## config.mk

```make
export PLATFORM = asap7
export DESIGN_NAME = rr_arbiter8_flat
export DESIGN_NICKNAME = d
export VERILOG_FILES = /design/src/rtl/rr_arbiter8_pkg.sv /design/src/rtl/rr_arbiter8_if.sv /design/src/rtl/decorder3to8.sv /design/src/rtl/rr_arbiter8.sv /design/src/flat_wrapper.sv
export SDC_FILE = /design/constraint.sdc
export NUM_CORES = 1
export LEC_CHECK = 0
export BUFFER_PORTS_ARGS = -buffer_cell BUFx2_ASAP7_75t_R
export CORE_ASPECT_RATIO = 0.9
export CORE_MARGIN = 1
export CORE_UTILIZATION = 55
export CORNER = BC
export DETAILED_ROUTE_END_ITERATION = 12
export PLACE_DENSITY = 0.84
export RECOVER_POWER = 50
export SYNTH_ARGS = -nofsm -noshare
export SYNTH_HDL_FRONTEND = slang
export SYNTH_SLANG_ARGS = --single-unit
```

## constraint.sdc

```tcl
# times in ps, capacitances in fF
create_clock -name clk -period 290 [get_ports clk]
set_input_delay 0 -clock clk [delete_from_list [all_inputs] [get_ports clk]]
set_output_delay 0 -clock clk [all_outputs]
set_load 2 [all_outputs]
```

## src/rtl/rr_arbiter8_pkg.sv

```systemverilog
// rtl/rr_arbiter8_pkg.sv - shared constants, state encoding and round-robin pick for rr_arbiter8
package rr_arbiter8_pkg;

    localparam int N_REQ        = 8;
    localparam int IDX_W        = 3;
    localparam int MAX_HOLD_DEF = 15;
    localparam int HOLD_W_DEF   = 4;

    typedef enum logic [1:0] {
        ST_IDLE  = 2'd0,
        ST_GRANT = 2'd1,
        ST_GAP   = 2'd2
    } state_t;

    // First requester at or after ptr, wrapping modulo N_REQ through the IDX_W-bit add
    function automatic logic [IDX_W-1:0] rr_pick(input logic [N_REQ-1:0] req,
                                                 input logic [IDX_W-1:0] ptr);
        logic [IDX_W-1:0] cand;
        logic [IDX_W-1:0] result;
        logic             found;
        result = ptr;
        found  = 1'b0;
        for (int k = 0; k < N_REQ; k++) begin
            cand = ptr + IDX_W'(k);
            if (!found && req[cand]) begin
                result = cand;
                found  = 1'b1;
            end
        end
        return result;
    endfunction

endpackage

```

## src/rtl/rr_arbiter8_if.sv

```systemverilog
// rtl/rr_arbiter8_if.sv - request/grant bundle between clients and rr_arbiter8
interface rr_arbiter8_if;
    import rr_arbiter8_pkg::*;

    logic [N_REQ-1:0] req;
    logic             done;
    logic [N_REQ-1:0] grant;
    logic [IDX_W-1:0] grant_idx;
    logic             grant_valid;
    logic             timeout;

    modport master (
        output req, done,
        input  grant, grant_idx, grant_valid, timeout
    );

    modport slave (
        input  req, done,
        output grant, grant_idx, grant_valid, timeout
    );

endinterface

```

## src/rtl/decorder3to8.sv

```systemverilog
// rtl/decorder3to8.sv - 3-to-8 one-hot decoder
module decorder3to8 (
    input  logic [2:0] A,
    output logic [7:0] Y
);

    assign Y = 8'b0000_0001 << A;

endmodule

```

## src/rtl/rr_arbiter8.sv

```systemverilog
// rtl/rr_arbiter8.sv - 8-way round-robin arbiter with one dead cycle between owners and bounded hold
module rr_arbiter8
    import rr_arbiter8_pkg::*;
#(
    parameter int MAX_HOLD = MAX_HOLD_DEF,
    parameter int HOLD_W   = HOLD_W_DEF
) (
    input  logic          clk,
    input  logic          rst,
    rr_arbiter8_if.slave  bus
);

    state_t            state, state_n;
    logic [IDX_W-1:0]  ptr, ptr_n;
    logic [IDX_W-1:0]  idx, idx_n;
    logic [HOLD_W-1:0] hold, hold_n;
    logic              valid, valid_n;
    logic              tmo, tmo_n;
    logic              owner_req;
    logic              hold_lim;
    logic [N_REQ-1:0]  raw_grant;

    always_ff @(posedge clk or posedge rst) begin
        if (rst) begin
            state <= ST_IDLE;
            ptr   <= '0;
            idx   <= '0;
            hold  <= '0;
            valid <= 1'b0;
            tmo   <= 1'b0;
        end else begin
            state <= state_n;
            ptr   <= ptr_n;
            idx   <= idx_n;
            hold  <= hold_n;
            valid <= valid_n;
            tmo   <= tmo_n;
        end
    end

    assign owner_req = bus.req[idx];
    assign hold_lim  = (hold == HOLD_W'(MAX_HOLD - 1));

    always_comb begin
        state_n = state;
        ptr_n   = ptr;
        idx_n   = idx;
        hold_n  = hold;
        valid_n = valid;
        tmo_n   = 1'b0;
        case (state)
            ST_IDLE, ST_GAP: begin
                if (|bus.req) begin
                    idx_n   = rr_pick(bus.req, ptr);
                    valid_n = 1'b1;
                    hold_n  = '0;
                    state_n = ST_GRANT;
                end else begin
                    state_n = ST_IDLE;
                end
            end
            ST_GRANT: begin
                if (bus.done || !owner_req || hold_lim) begin
                    valid_n = 1'b0;
                    ptr_n   = idx + 1'b1;
                    state_n = ST_GAP;
                    // A voluntary release on the limit cycle is not reported as a timeout
                    tmo_n   = hold_lim && !bus.done && owner_req;
                end else begin
                    hold_n  = hold + 1'b1;
                end
            end
            default: begin
                state_n = ST_IDLE;
                valid_n = 1'b0;
            end
        endcase
    end

    decorder3to8 u_dec (
        .A (idx),
        .Y (raw_grant)
    );

    assign bus.grant       = raw_grant & {N_REQ{valid}};
    assign bus.grant_idx   = idx;
    assign bus.grant_valid = valid;
    assign bus.timeout     = tmo;

endmodule

```

## src/flat_wrapper.sv

```systemverilog
// flat-port wrapper written by rule: the top's interface ports become plain ports
module rr_arbiter8_flat import rr_arbiter8_pkg::*;
#(
    parameter int MAX_HOLD = MAX_HOLD_DEF,
    parameter int HOLD_W   = HOLD_W_DEF
)
  (clk, rst, bus_req, bus_done, bus_grant, bus_grant_idx, bus_grant_valid, bus_timeout);
  rr_arbiter8_if bus_i ();
  input  logic clk;
  input  logic rst;
  input wire logic [$bits(bus_i.req)-1:0] bus_req;
  input wire logic [$bits(bus_i.done)-1:0] bus_done;
  output wire logic [$bits(bus_i.grant)-1:0] bus_grant;
  output wire logic [$bits(bus_i.grant_idx)-1:0] bus_grant_idx;
  output wire logic [$bits(bus_i.grant_valid)-1:0] bus_grant_valid;
  output wire logic [$bits(bus_i.timeout)-1:0] bus_timeout;
  assign bus_i.req = bus_req;
  assign bus_i.done = bus_done;
  assign bus_grant = bus_i.grant;
  assign bus_grant_idx = bus_i.grant_idx;
  assign bus_grant_valid = bus_i.grant_valid;
  assign bus_timeout = bus_i.timeout;
  rr_arbiter8 #(.MAX_HOLD(MAX_HOLD), .HOLD_W(HOLD_W)) u_core (.clk(clk), .rst(rst), .bus(bus_i));
endmodule
```

# --- After elaboration in Yosys (flattened, before gate mapping) ---
# Index checks and enable logic that the tools add are counted.
op_classes:
  addsub: 9
  n_lt_le_gt_ge: 9
  eq_ne: 6
  n_shift: 1
  n_mux: 57
  bitwise: 1
  reduce_logical: 28
op_table:
  columns: ["operator", "count"]
  rows:
  - ["3-bit by 4-bit less-than comparator with 1-bit output, second input constant", 9]
  - ["1-bit two-way mux", 35]
  - ["1-bit binary-select mux with 3-bit select", 9]
  - ["3-bit two-way mux", 7]
  - ["3-bit adder, second input constant", 4]
  - ["1-bit logical AND", 9]
  - ["1-bit zero test", 9]
  - ["8-bit AND", 1]
  - ["4-bit two-way mux", 2]
  - ["4-bit case mux with 2 select lines", 1]
  - ["8-bit OR reduction", 1]
  - ["1-bit by 3-bit << shifter with 8-bit output, first input constant", 1]
  - ["3-bit by 1-bit adder with 3-bit output, second input constant", 2]
  - ["3-bit by 2-bit adder with 3-bit output, second input constant", 2]
  - ["2-bit AND reduction", 3]
  - ["4-bit by 1-bit adder with 4-bit output, second input constant", 1]
  - ["4-bit equality test, second input constant", 1]
  - ["2-bit by 1-bit != test with 1-bit output, second input constant", 2]
  - ["2-bit case mux with 2 select lines", 1]
  - ["3-bit AND reduction", 1]
  - ["2-bit by 1-bit equality test with 1-bit output, second input constant", 1]
  - ["2-bit equality test, second input constant", 1]
  - ["2-bit zero test", 1]
  - ["1-bit logical OR", 2]
  - ["other kinds (5)", 5]
word_totals:
  ff_bits: 14
  out_inout_bits: 13
  word_cells: 117

# --- Longest topological paths before layout ---
# Gate-level depths: netlist of the first run.
logic_depth:
  depth_word: 38
  ltp_mapped: 10

# --- Cells and area by module ---
# Synthesis of the first run repeated with hierarchy kept, for this count alone.
unflattened:
  cells_unflattened: 207
  area_unflattened_um2: 24.859
by_module_without_submodules:
  columns: ["module", "instances", "cells_per_inst", "area_per_inst_um2"]
  rows:
  - ["rr_arbiter8", 1, 195, 23.722]
  - ["decorder3to8", 1, 12, 1.137]

# --- Worst setup path before layout of the first run ---
# No wires, ideal clock.
synth_path:
  path_kind: "reg-to-reg"
  start: "reg u_core.ptr[1]"
  end: "reg u_core.idx[0], in the netlist u_core.bus.grant_idx[0]"
  setup_time_ps: 14.8
  arrival_time_ps: 248.1
  t_required_ps: 275.2
  setup_slack_ps: 27.1
  path_stages_with_launch: 11
  cell_sequence: "DFFASRHQNx1 -> BUFx12f -> BUFx12f -> NAND2x2 -> OA21x2 -> AOI211x1 -> AOI221x1 -> AND5x2 -> AO211x2 -> XNOR2x1 -> OA21x2"
synth_via:
  elab_chain_len: 38
  elab_cells_between_ends: 65
  classes_between: "add/sub (7); mux (44); reduce/logical (14)"
synth_lines:
  columns: ["element", "line_no", "text"]
  rows:
  - ["start, declared", "rr_arbiter8.sv:14", "logic [IDX_W-1:0] ptr, ptr_n;"]
  - ["start signal, assigned", "rr_arbiter8.sv:33", "ptr <= ptr_n;"]
  - ["1-bit binary-select mux with 3-bit select", "rr_arbiter8_pkg.sv:25", "if (!found && req[cand]) begin"]
  - ["1-bit two-way mux (implied by the code)", "rr_arbiter8_pkg.sv:25", null]
  - ["1-bit two-way mux", "rr_arbiter8_pkg.sv:25", null]
  - ["1-bit two-way mux", "rr_arbiter8.sv:53", "if (|bus.req) begin"]
  - ["1-bit two-way mux", "rr_arbiter8.sv:51", "case (state)"]
  - ["1-bit zero test", "rr_arbiter8_pkg.sv:25", null]
  - ["1-bit logical AND", "rr_arbiter8_pkg.sv:25", null]
  - ["1-bit two-way mux", "rr_arbiter8_pkg.sv:25", null]
  - ["(+22 left out)", null, null]
  - ["1-bit zero test", "rr_arbiter8_pkg.sv:25", null]
  - ["1-bit logical AND", "rr_arbiter8_pkg.sv:25", null]
  - ["1-bit two-way mux", "rr_arbiter8_pkg.sv:25", null]
  - ["1-bit two-way mux", "rr_arbiter8.sv:53", null]
  - ["1-bit two-way mux", "rr_arbiter8.sv:51", null]
  - ["1-bit zero test", "rr_arbiter8_pkg.sv:25", null]
  - ["1-bit logical AND", "rr_arbiter8_pkg.sv:25", null]
  - ["3-bit two-way mux (*)", "rr_arbiter8_pkg.sv:25", null]
  - ["end signal, assigned", "rr_arbiter8.sv:34", "idx <= idx_n;"]
  - ["end, declared", "rr_arbiter8.sv:15", "logic [IDX_W-1:0] idx, idx_n;"]
# Mark *: on every way between the ends. The rest lies on a longest branch, timed or not. The select of a mux whose other input is x is not followed.
# A chain may end at the register's enable or synchronous reset.

# --- Final worst setup path of the first run ---
layout_path:
  start: "reg u_core.ptr[0]"
  end: "reg u_core.idx[2], in the netlist u_core.bus.grant_idx[2]"
# Same word-level chain as after synthesis.

==> results of run 1 <==
-- cell families after synthesis --
kind of cell	after synthesis	synth area share, %
simple gates	84	29.8
compound gates	68	32.7
buf+inv	37	10.4
flops	14	19.7
xor+xnor	12	7.24
other cells	1	0.162
-- routing by layer --
layer  GRT usage (%)  share of wire, %
M7                 0                 0
M4              1.98                11
M6                 0                 0
M3              17.4                51
M2              19.0                37
M5              1.26               1.7
-- worst reg2reg max path, stage delays in order, from the launching register on --
cell         delay [ps]
DFFASRHQNx1          44
BUFx6f               21
INVx3                22
OA211x2              40
NOR3x1               14
AOI221x1             27
OA211x2              41
AO21x1               16
OR4x1                28
AOI22x1              11
-- cell usage after synthesis, types with 4 or more instances --
master | count | share of area [%]
OA21x2 | 14 | 5.3
INVx1 | 22 | 3.6
NOR2x1 | 10 | 3.2
AND3x1 | 9 | 2.9
AND4x1 | 5 | 1.9
AOI22x1 | 5 | 2.7
XNOR2x2 | 8 | 4.8
DFFASRHQNx1 | 14 | 20
AOI21x1 | 5 | 2.2
OR3x1 | 14 | 4.5
AOI211x1 | 5 | 3.2
OR2x2 | 4 | 1.3
OA211x2 | 21 | 9.1
AND2x2 | 14 | 4.5
AO21x1 | 7 | 2.3
NAND2x1 | 16 | 5.2
-- how the worst max path moves through the flow --
stage                                         end           from  depth (start not counted)
after floorplan           u_core.bus.grant_idx[0]  u_core.ptr[1]                         10
after global placement    u_core.bus.grant_idx[1]  u_core.ptr[1]                          9
after detailed placement  u_core.bus.grant_idx[1]  u_core.ptr[1]                          9
after CTS                 u_core.bus.grant_idx[1]  u_core.ptr[1]                          9
after global routing      u_core.bus.grant_idx[2]  u_core.ptr[1]                          9
final                     u_core.bus.grant_idx[2]  u_core.ptr[0]                          9
-- power by group through the flow --
stage | clock (mW) | combinational (mW) | sequential, mW
4_1_cts | 0.0370 | 0.970 | 0.144
5_1_grt | 0.0393 | 1.01 | 0.146
6_report | 0.0373 | 0.972 | 0.143
2_1_floorplan | 0 | 0.922 | 0.128
3_5_place_dp | 0 | 0.968 | 0.146
3_3_place_gp | 0 | 0.960 | 0.146
-- sequential cells by signal, summed over array words and instances (netlist names) --
register and flops:
u_core.state 2, u_core.bus.grant_valid 1, u_core.bus.timeout 1, u_core.bus.grant_idx 3
u_core.hold 4, u_core.ptr 3
-- stage by stage --
stage | instances | setup WS [ps] | cell area [µm²]
detailed placement | 295 | 19.1 | 29.7
finish | 301 | 11.5 | 30.1
global placement | 295 | 21.1 | 29.7
global route | 301 | 6.36 | 30.1
CTS | 301 | 15.5 | 30.1
floorplan | 229 | 27.1 | 27.5
-- placed cells by master, fill, tap and decap left out --
cell type	count
BUFx2	30
BUFx3	4
NAND2x2	2
XOR2x2	2
AND2x4	1
AND4x1	5
NAND2x1	16
BUFx6f	2
AOI221x1	3
AO31x2	1
INVx3	1
OR4x1	3
DFFASRHQNx1	14
AND2x2	14
AO21x1	7
OR5x1	2
AO32x1	2
INVx1	23
AOI21x1	5
XNOR2x1	2
OR2x2	4
OR3x1	14
AOI22x1	5
AO211x2	3
NOR2x1	10
AOI211x1	5
OA21x2	14
AO221x1	1
AND3x1	9
NOR3x1	1
XNOR2x2	8
AND5x1	2
TIEHIx1	14
INVx2	1
OA31x2	1
OA211x2	21
AND5x2	1
-- area by class of cell --
| cell class | count | area, µm² | area share (%) |
|---|---|---|---|
| multi-input combinational | 164 | 18.8 | 62.5 |
| clock buffer | 3 | 0.219 | 0.727 |
| inverter | 25 | 1.14 | 3.78 |
| timing repair buffer | 33 | 2.61 | 8.67 |
| tie | 14 | 0.612 | 2.03 |
| sequential | 14 | 5.31 | 17.6 |
| tap | 48 | 1.40 | 4.65 |
==> impl_results.md, run 1 <==
- Outcome: finished clean
- Worst IR Drop VDD: 7.59 mV
- DR WL/cell: around 1.8 µm
- Hold EP: u_core.bus.timeout
- ANT cells: 0
- Arrival time at the worst endpoint: 296 ps
- M3 WL: 271 µm
- Postcts setup bufs: 0
- Worst hold start: bus_done
- Hold WC Path Type: in2reg
- Starting Density: 56.7%
- Layout Nets: ~270
- Slowest-stage cell, CP: DFFASRHQNx1
- Sw power: between 500 and 600 µW
- Initial drt markers: 38
- Post_cts resized: 0
- Yosys cell types: 39
- Tmin final: 278 ps
- Die width: 9.38 µm
- Hold-critical path depth: 5
- Root buffer cell: BUFx2
- CP delay by family, top: compound AO/OA/AOI/OAI gates
- Port bufs: 23
- Leak pwr: 16.7 nW
- Final ANT Viol Nets: 0
- RSZ-0062 raised after global routing: false
- Sequential share of power: about 12%
- Layout cell share with drive strength beyond 1: around 43%
- Seq cells post-synth: 14
- H-tree Lvls: 1
- Num rows: 24
- Vias in the first global route: 1967
- First-pass GRT wire length: 883 µm
- I/O Pins: 24
- Clock Skews: 2.67 ps
- Synth Area per Inst: 0.125 µm²
- Post-Syn Instances: roughly 220
- CTS Buf Count: 3
- Crit start category: register
- CP Capture Type: register
- Sequential cell area fraction in the yosys report: between 10% and 20%
- Crit-path cells: BUFx6f > INVx3 > OA211x2 > NOR3x1 > AOI221x1 > OA211x2 > AO21x1 > OR4x1 > AOI22x1
- Clock Pin Slew Worst Setup and Hold Paths: 19 ps
- Final wirelength: 535 µm
- Clock sink total: 14
- Top cell by count, worst path: OA211x2
- Setup Viol. Count Final: 0
- Die area: 81.1 µm²
- Fillers: 263
- Async SR Flop Fraction: 100%
- First-pass DRT Iterations: 4
- WP buf/inv: 2
- Max Cap Violations: 0
- Post-layout util: 63.2%
- Clk Latency, worst-skew pair: 32 ps
- Layout Area Growth over Synthesis: 11.6%
- CTS max path bufs: 2
- Vias: about 2200
- Cts hold-fix bufs: 3
- Post-DP HPWL: 444 µm
- Comb pwr share: 84.3%
- M2 WL: 196 µm
- Ys flop type: DFFASRHQNx1
- Core area: 47.6 µm²
- Critical Path RT: 307 ps
- Clk network pwr share: 3.2%
- Fmax: between 3000 and 4000 MHz
- Worst hold slack: 6.41 ps
- Tcrit/Tclk final: around 96%
- Slew Limit Fails: 0
- Grt ovf: 0
- Hold Fails Final Rpt: 0
- PwrDens: 38300 mW/mm²
- Chip Height: 8.64 µm
- CP peak stage delay: 44 ps
- Switch share: about half
- # DRC: 0
- M4 WL: ~58 µm
- Post-Syn Area: 27.0 µm²
- FF-to-FF path depth: 9
- Final setup TNS: 0 ps
- Relative max-transition margin: between 70% and 80%
- Crit Path Max Fanout: 19
- Pwr Total: roughly 1.2 mW
- Worst-margin pin slew: 87.9 ps
- RR Endpoint: u_core.bus.grant_idx[2]
- R2R Setup Slk: 12 ps
- Largest net degree at the start of global routing: 20
- Synthesis warning total: 1
- Final GP Congestion: 0.525
- Pint: 591 µW
- CTS tree: done
- DR vias/cell: between 7 and 8
- Global Route Usage Sum: 8.27%
- Worst r2r src: u_core.ptr[0]
- Crit path kind: reg2reg
Note: power is estimated with default switching activity, not from simulation.
==> inputs of run 2 (changes only) <==
--- a/config.mk
+++ b/config.mk
@@ -11,6 +11,7 @@
 export CORE_UTILIZATION = 55
 export CORNER = BC
 export DETAILED_ROUTE_END_ITERATION = 12
+export MAX_ROUTING_LAYER = M5
 export PLACE_DENSITY = 0.84
 export RECOVER_POWER = 50
 export SYNTH_ARGS = -nofsm -noshare
==> impl_results.md, run 2 (same netlist as run 1, synthesis figures left out) <==
- Fillers: 261 (was 263)
- First-pass GRT wire length: 857 µm (was 883 µm)
- Clk Latency, worst-skew pair: 31 ps (was 32 ps)
- # placed instances: 294 (was 295)
- Final wirelength: 543 µm (was 535 µm)
- Die area: 81.1 µm² (unchanged)
- Pwr Total: 1.17 mW (was 1.15 mW)
- Crit path kind: reg2reg (unchanged)
- Final GP Congestion: 0.612 (was 0.525)
- Clock Pin Slew Worst Setup and Hold Paths: 18 ps (was 19 ps)
- Chip Height: 8.64 µm (unchanged)
- Slew Limit Fails: 0 (unchanged)
- Layout Nets: 265 (was 266)
- Crit-path cells: BUFx6f > NOR2x1 > XNOR2x2 > OR3x1 > OA211x2 > AND4x1 > AO32x1 > AOI211x1 > OA31x2 (was BUFx6f > INVx3 > OA211x2 > NOR3x1 > AOI221x1 > OA211x2 > AO21x1 > OR4x1 > AOI22x1)
- Num rows: 24 (unchanged)
- Commonest non-fill, non-tap cell in the layout: BUFx2 (unchanged)
- Number of flip-flops in the largest register: 4 (unchanged)
- DR vias/cell: 7.19 (was 7.23)
- CTS max path bufs: 2 (unchanged)
- Port bufs: 23 (unchanged)
- First-pass DRT Iterations: 2 (was 4)
- Leak pwr: 16.8 nW (was 16.7 nW)
- Worst-margin pin slew: 86.3 ps (was 87.9 ps)
- Cts hold-fix bufs: 3 (unchanged)
- Worst IR Drop VDD: 6.64 mV (was 7.59 mV)
- Global Route Usage Sum: 10.5% (was 8.27%)
- Largest net degree at the start of global routing: 20 (unchanged)
- CTS Buf Count: 3 (unchanged)
- FF-to-FF path depth: 9 (unchanged)
- Vias: 2165 (was 2176)
- Most frequent cells in the layout: BUFx2, INVx1, OA211x2 (unchanged)
- Clock Skews: 2.31 ps (was 2.67 ps)
- Core area: 47.6 µm² (unchanged)
- # DRC: 0 (unchanged)
- Final ANT Viol Nets: 0 (unchanged)
- H-tree Lvls: 1 (unchanged)
- Setup Viol. Count Final: 0 (unchanged)
- Relative max-transition margin: 73.0% (was 72.5%)
- ANT cells: 0 (unchanged)
- Clock sink total: 14 (unchanged)
- Starting Density: 56.7% (unchanged)
- Hold-critical path depth: 5 (unchanged)
- I/O Pins: 24 (unchanged)
- Finished Layout Cells: 301 (unchanged)
- PwrDens: 38600 mW/mm² (was 38300 mW/mm²)
- Tmin final: 280 ps (was 278 ps)
- Arrival time at the worst endpoint: 299 ps (was 296 ps)
- Final setup TNS: 0 ps (unchanged)
- Slowest-stage cell, CP: DFFASRHQNx1 (unchanged)
- RSZ-0062 raised after global routing: false (unchanged)
- Postcts setup bufs: 0 (unchanged)
- Post-layout util: 63.5% (was 63.2%)
- Grt ovf: 0 (unchanged)
- Layout Area Growth over Synthesis: 12.1% (was 11.6%)
- Fmax: 3570 MHz (was 3590 MHz)
- Biggest register: u_core.hold (unchanged)
- Worst hold slack: 7.78 ps (was 6.41 ps)
- Tcrit/Tclk final: 96.7% (was 96.0%)
- Crit Path Max Fanout: 18 (was 19)
- CP peak stage delay: 50 ps (was 44 ps)
- Hold WC Path Type: in2reg (unchanged)
- Vias in the first global route: 1863 (was 1967)
- DR WL/cell: 1.80 µm (was 1.78 µm)
- CP Capture Type: register (unchanged)
- Root buffer cell: BUFx2 (unchanged)
- Post-DP HPWL: 446 µm (was 444 µm)
- Hold Fails Final Rpt: 0 (unchanged)
- Initial drt markers: 31 (was 38)
- Max Cap Violations: 0 (unchanged)
- Outcome: finished clean (unchanged)
- CTS tree: done (unchanged)
- Critical Path RT: 309 ps (was 307 ps)
- Layout cell share with drive strength beyond 1: 43.5% (unchanged)
- Die width: 9.38 µm (unchanged)
- Post_cts resized: 0 (unchanged)
- Crit start category: register (unchanged)
==> run 2: through the flow <==
stage                     setup WS, ps  instance area (µm²)
after floorplan                   27.1                 27.5
after global placement            14.8                 29.7
after detailed placement          15.3                 29.7
after CTS                         12.8                 30.3
after global routing              5.11                 30.2
final                             9.64                 30.2
==> run 2: worst paths after layout <==
| path | start | to | slack [ps] |
|---|---|---|---|
| worst max-delay path | u_core.ptr[1] | u_core.bus.grant_idx[1] | 10 |
| worst min-delay path | bus_done | u_core.bus.timeout | 8 |
| worst max register to register | u_core.ptr[1] | u_core.bus.grant_idx[1] | 10 |
| worst min register to register | u_core.state[1] | u_core.bus.timeout | 43 |
| max in group asynchronous | rst | u_core.ptr[0] | 264 |
| min in group asynchronous | rst | u_core.bus.grant_idx[0] | 8 |
==> run 2: area by class of cell <==
cell class              count  area (µm²)  share of cell area [%]
clock buffers               4       0.394                    1.30
inverters                  25        1.14                    3.76
multi-input cells         164        18.8                    62.2
flip-flops and latches     14        5.31                    17.6
well taps                  48        1.40                    4.63
tie cells                  14       0.612                    2.03
repair buffers             32        2.58                    8.53
==> run 2: per-layer routing <==
layer	global-route usage, %	wire length [µm]	share of wire (%)
M5	1.68	13	2.4
M6	-	0	0
M7	-	0	0
M2	20.0	211	39
M3	16.0	266	49
M4	1.27	51	9.4
==> run 2: report_power, final <==
part	switching [mW]	total, mW	internal, mW
logic	0.502	0.972	0.469
clock network	0.0234	0.0528	0.0294
registers	0.0397	0.144	0.104
==> run 2: critical path: cells and delay by family (launching register included) <==
kind            cells  cell delay, ps
simple gates        3              64
buf+inv             1              22
flops               1              50
xor+xnor            1              37
compound gates      4              91
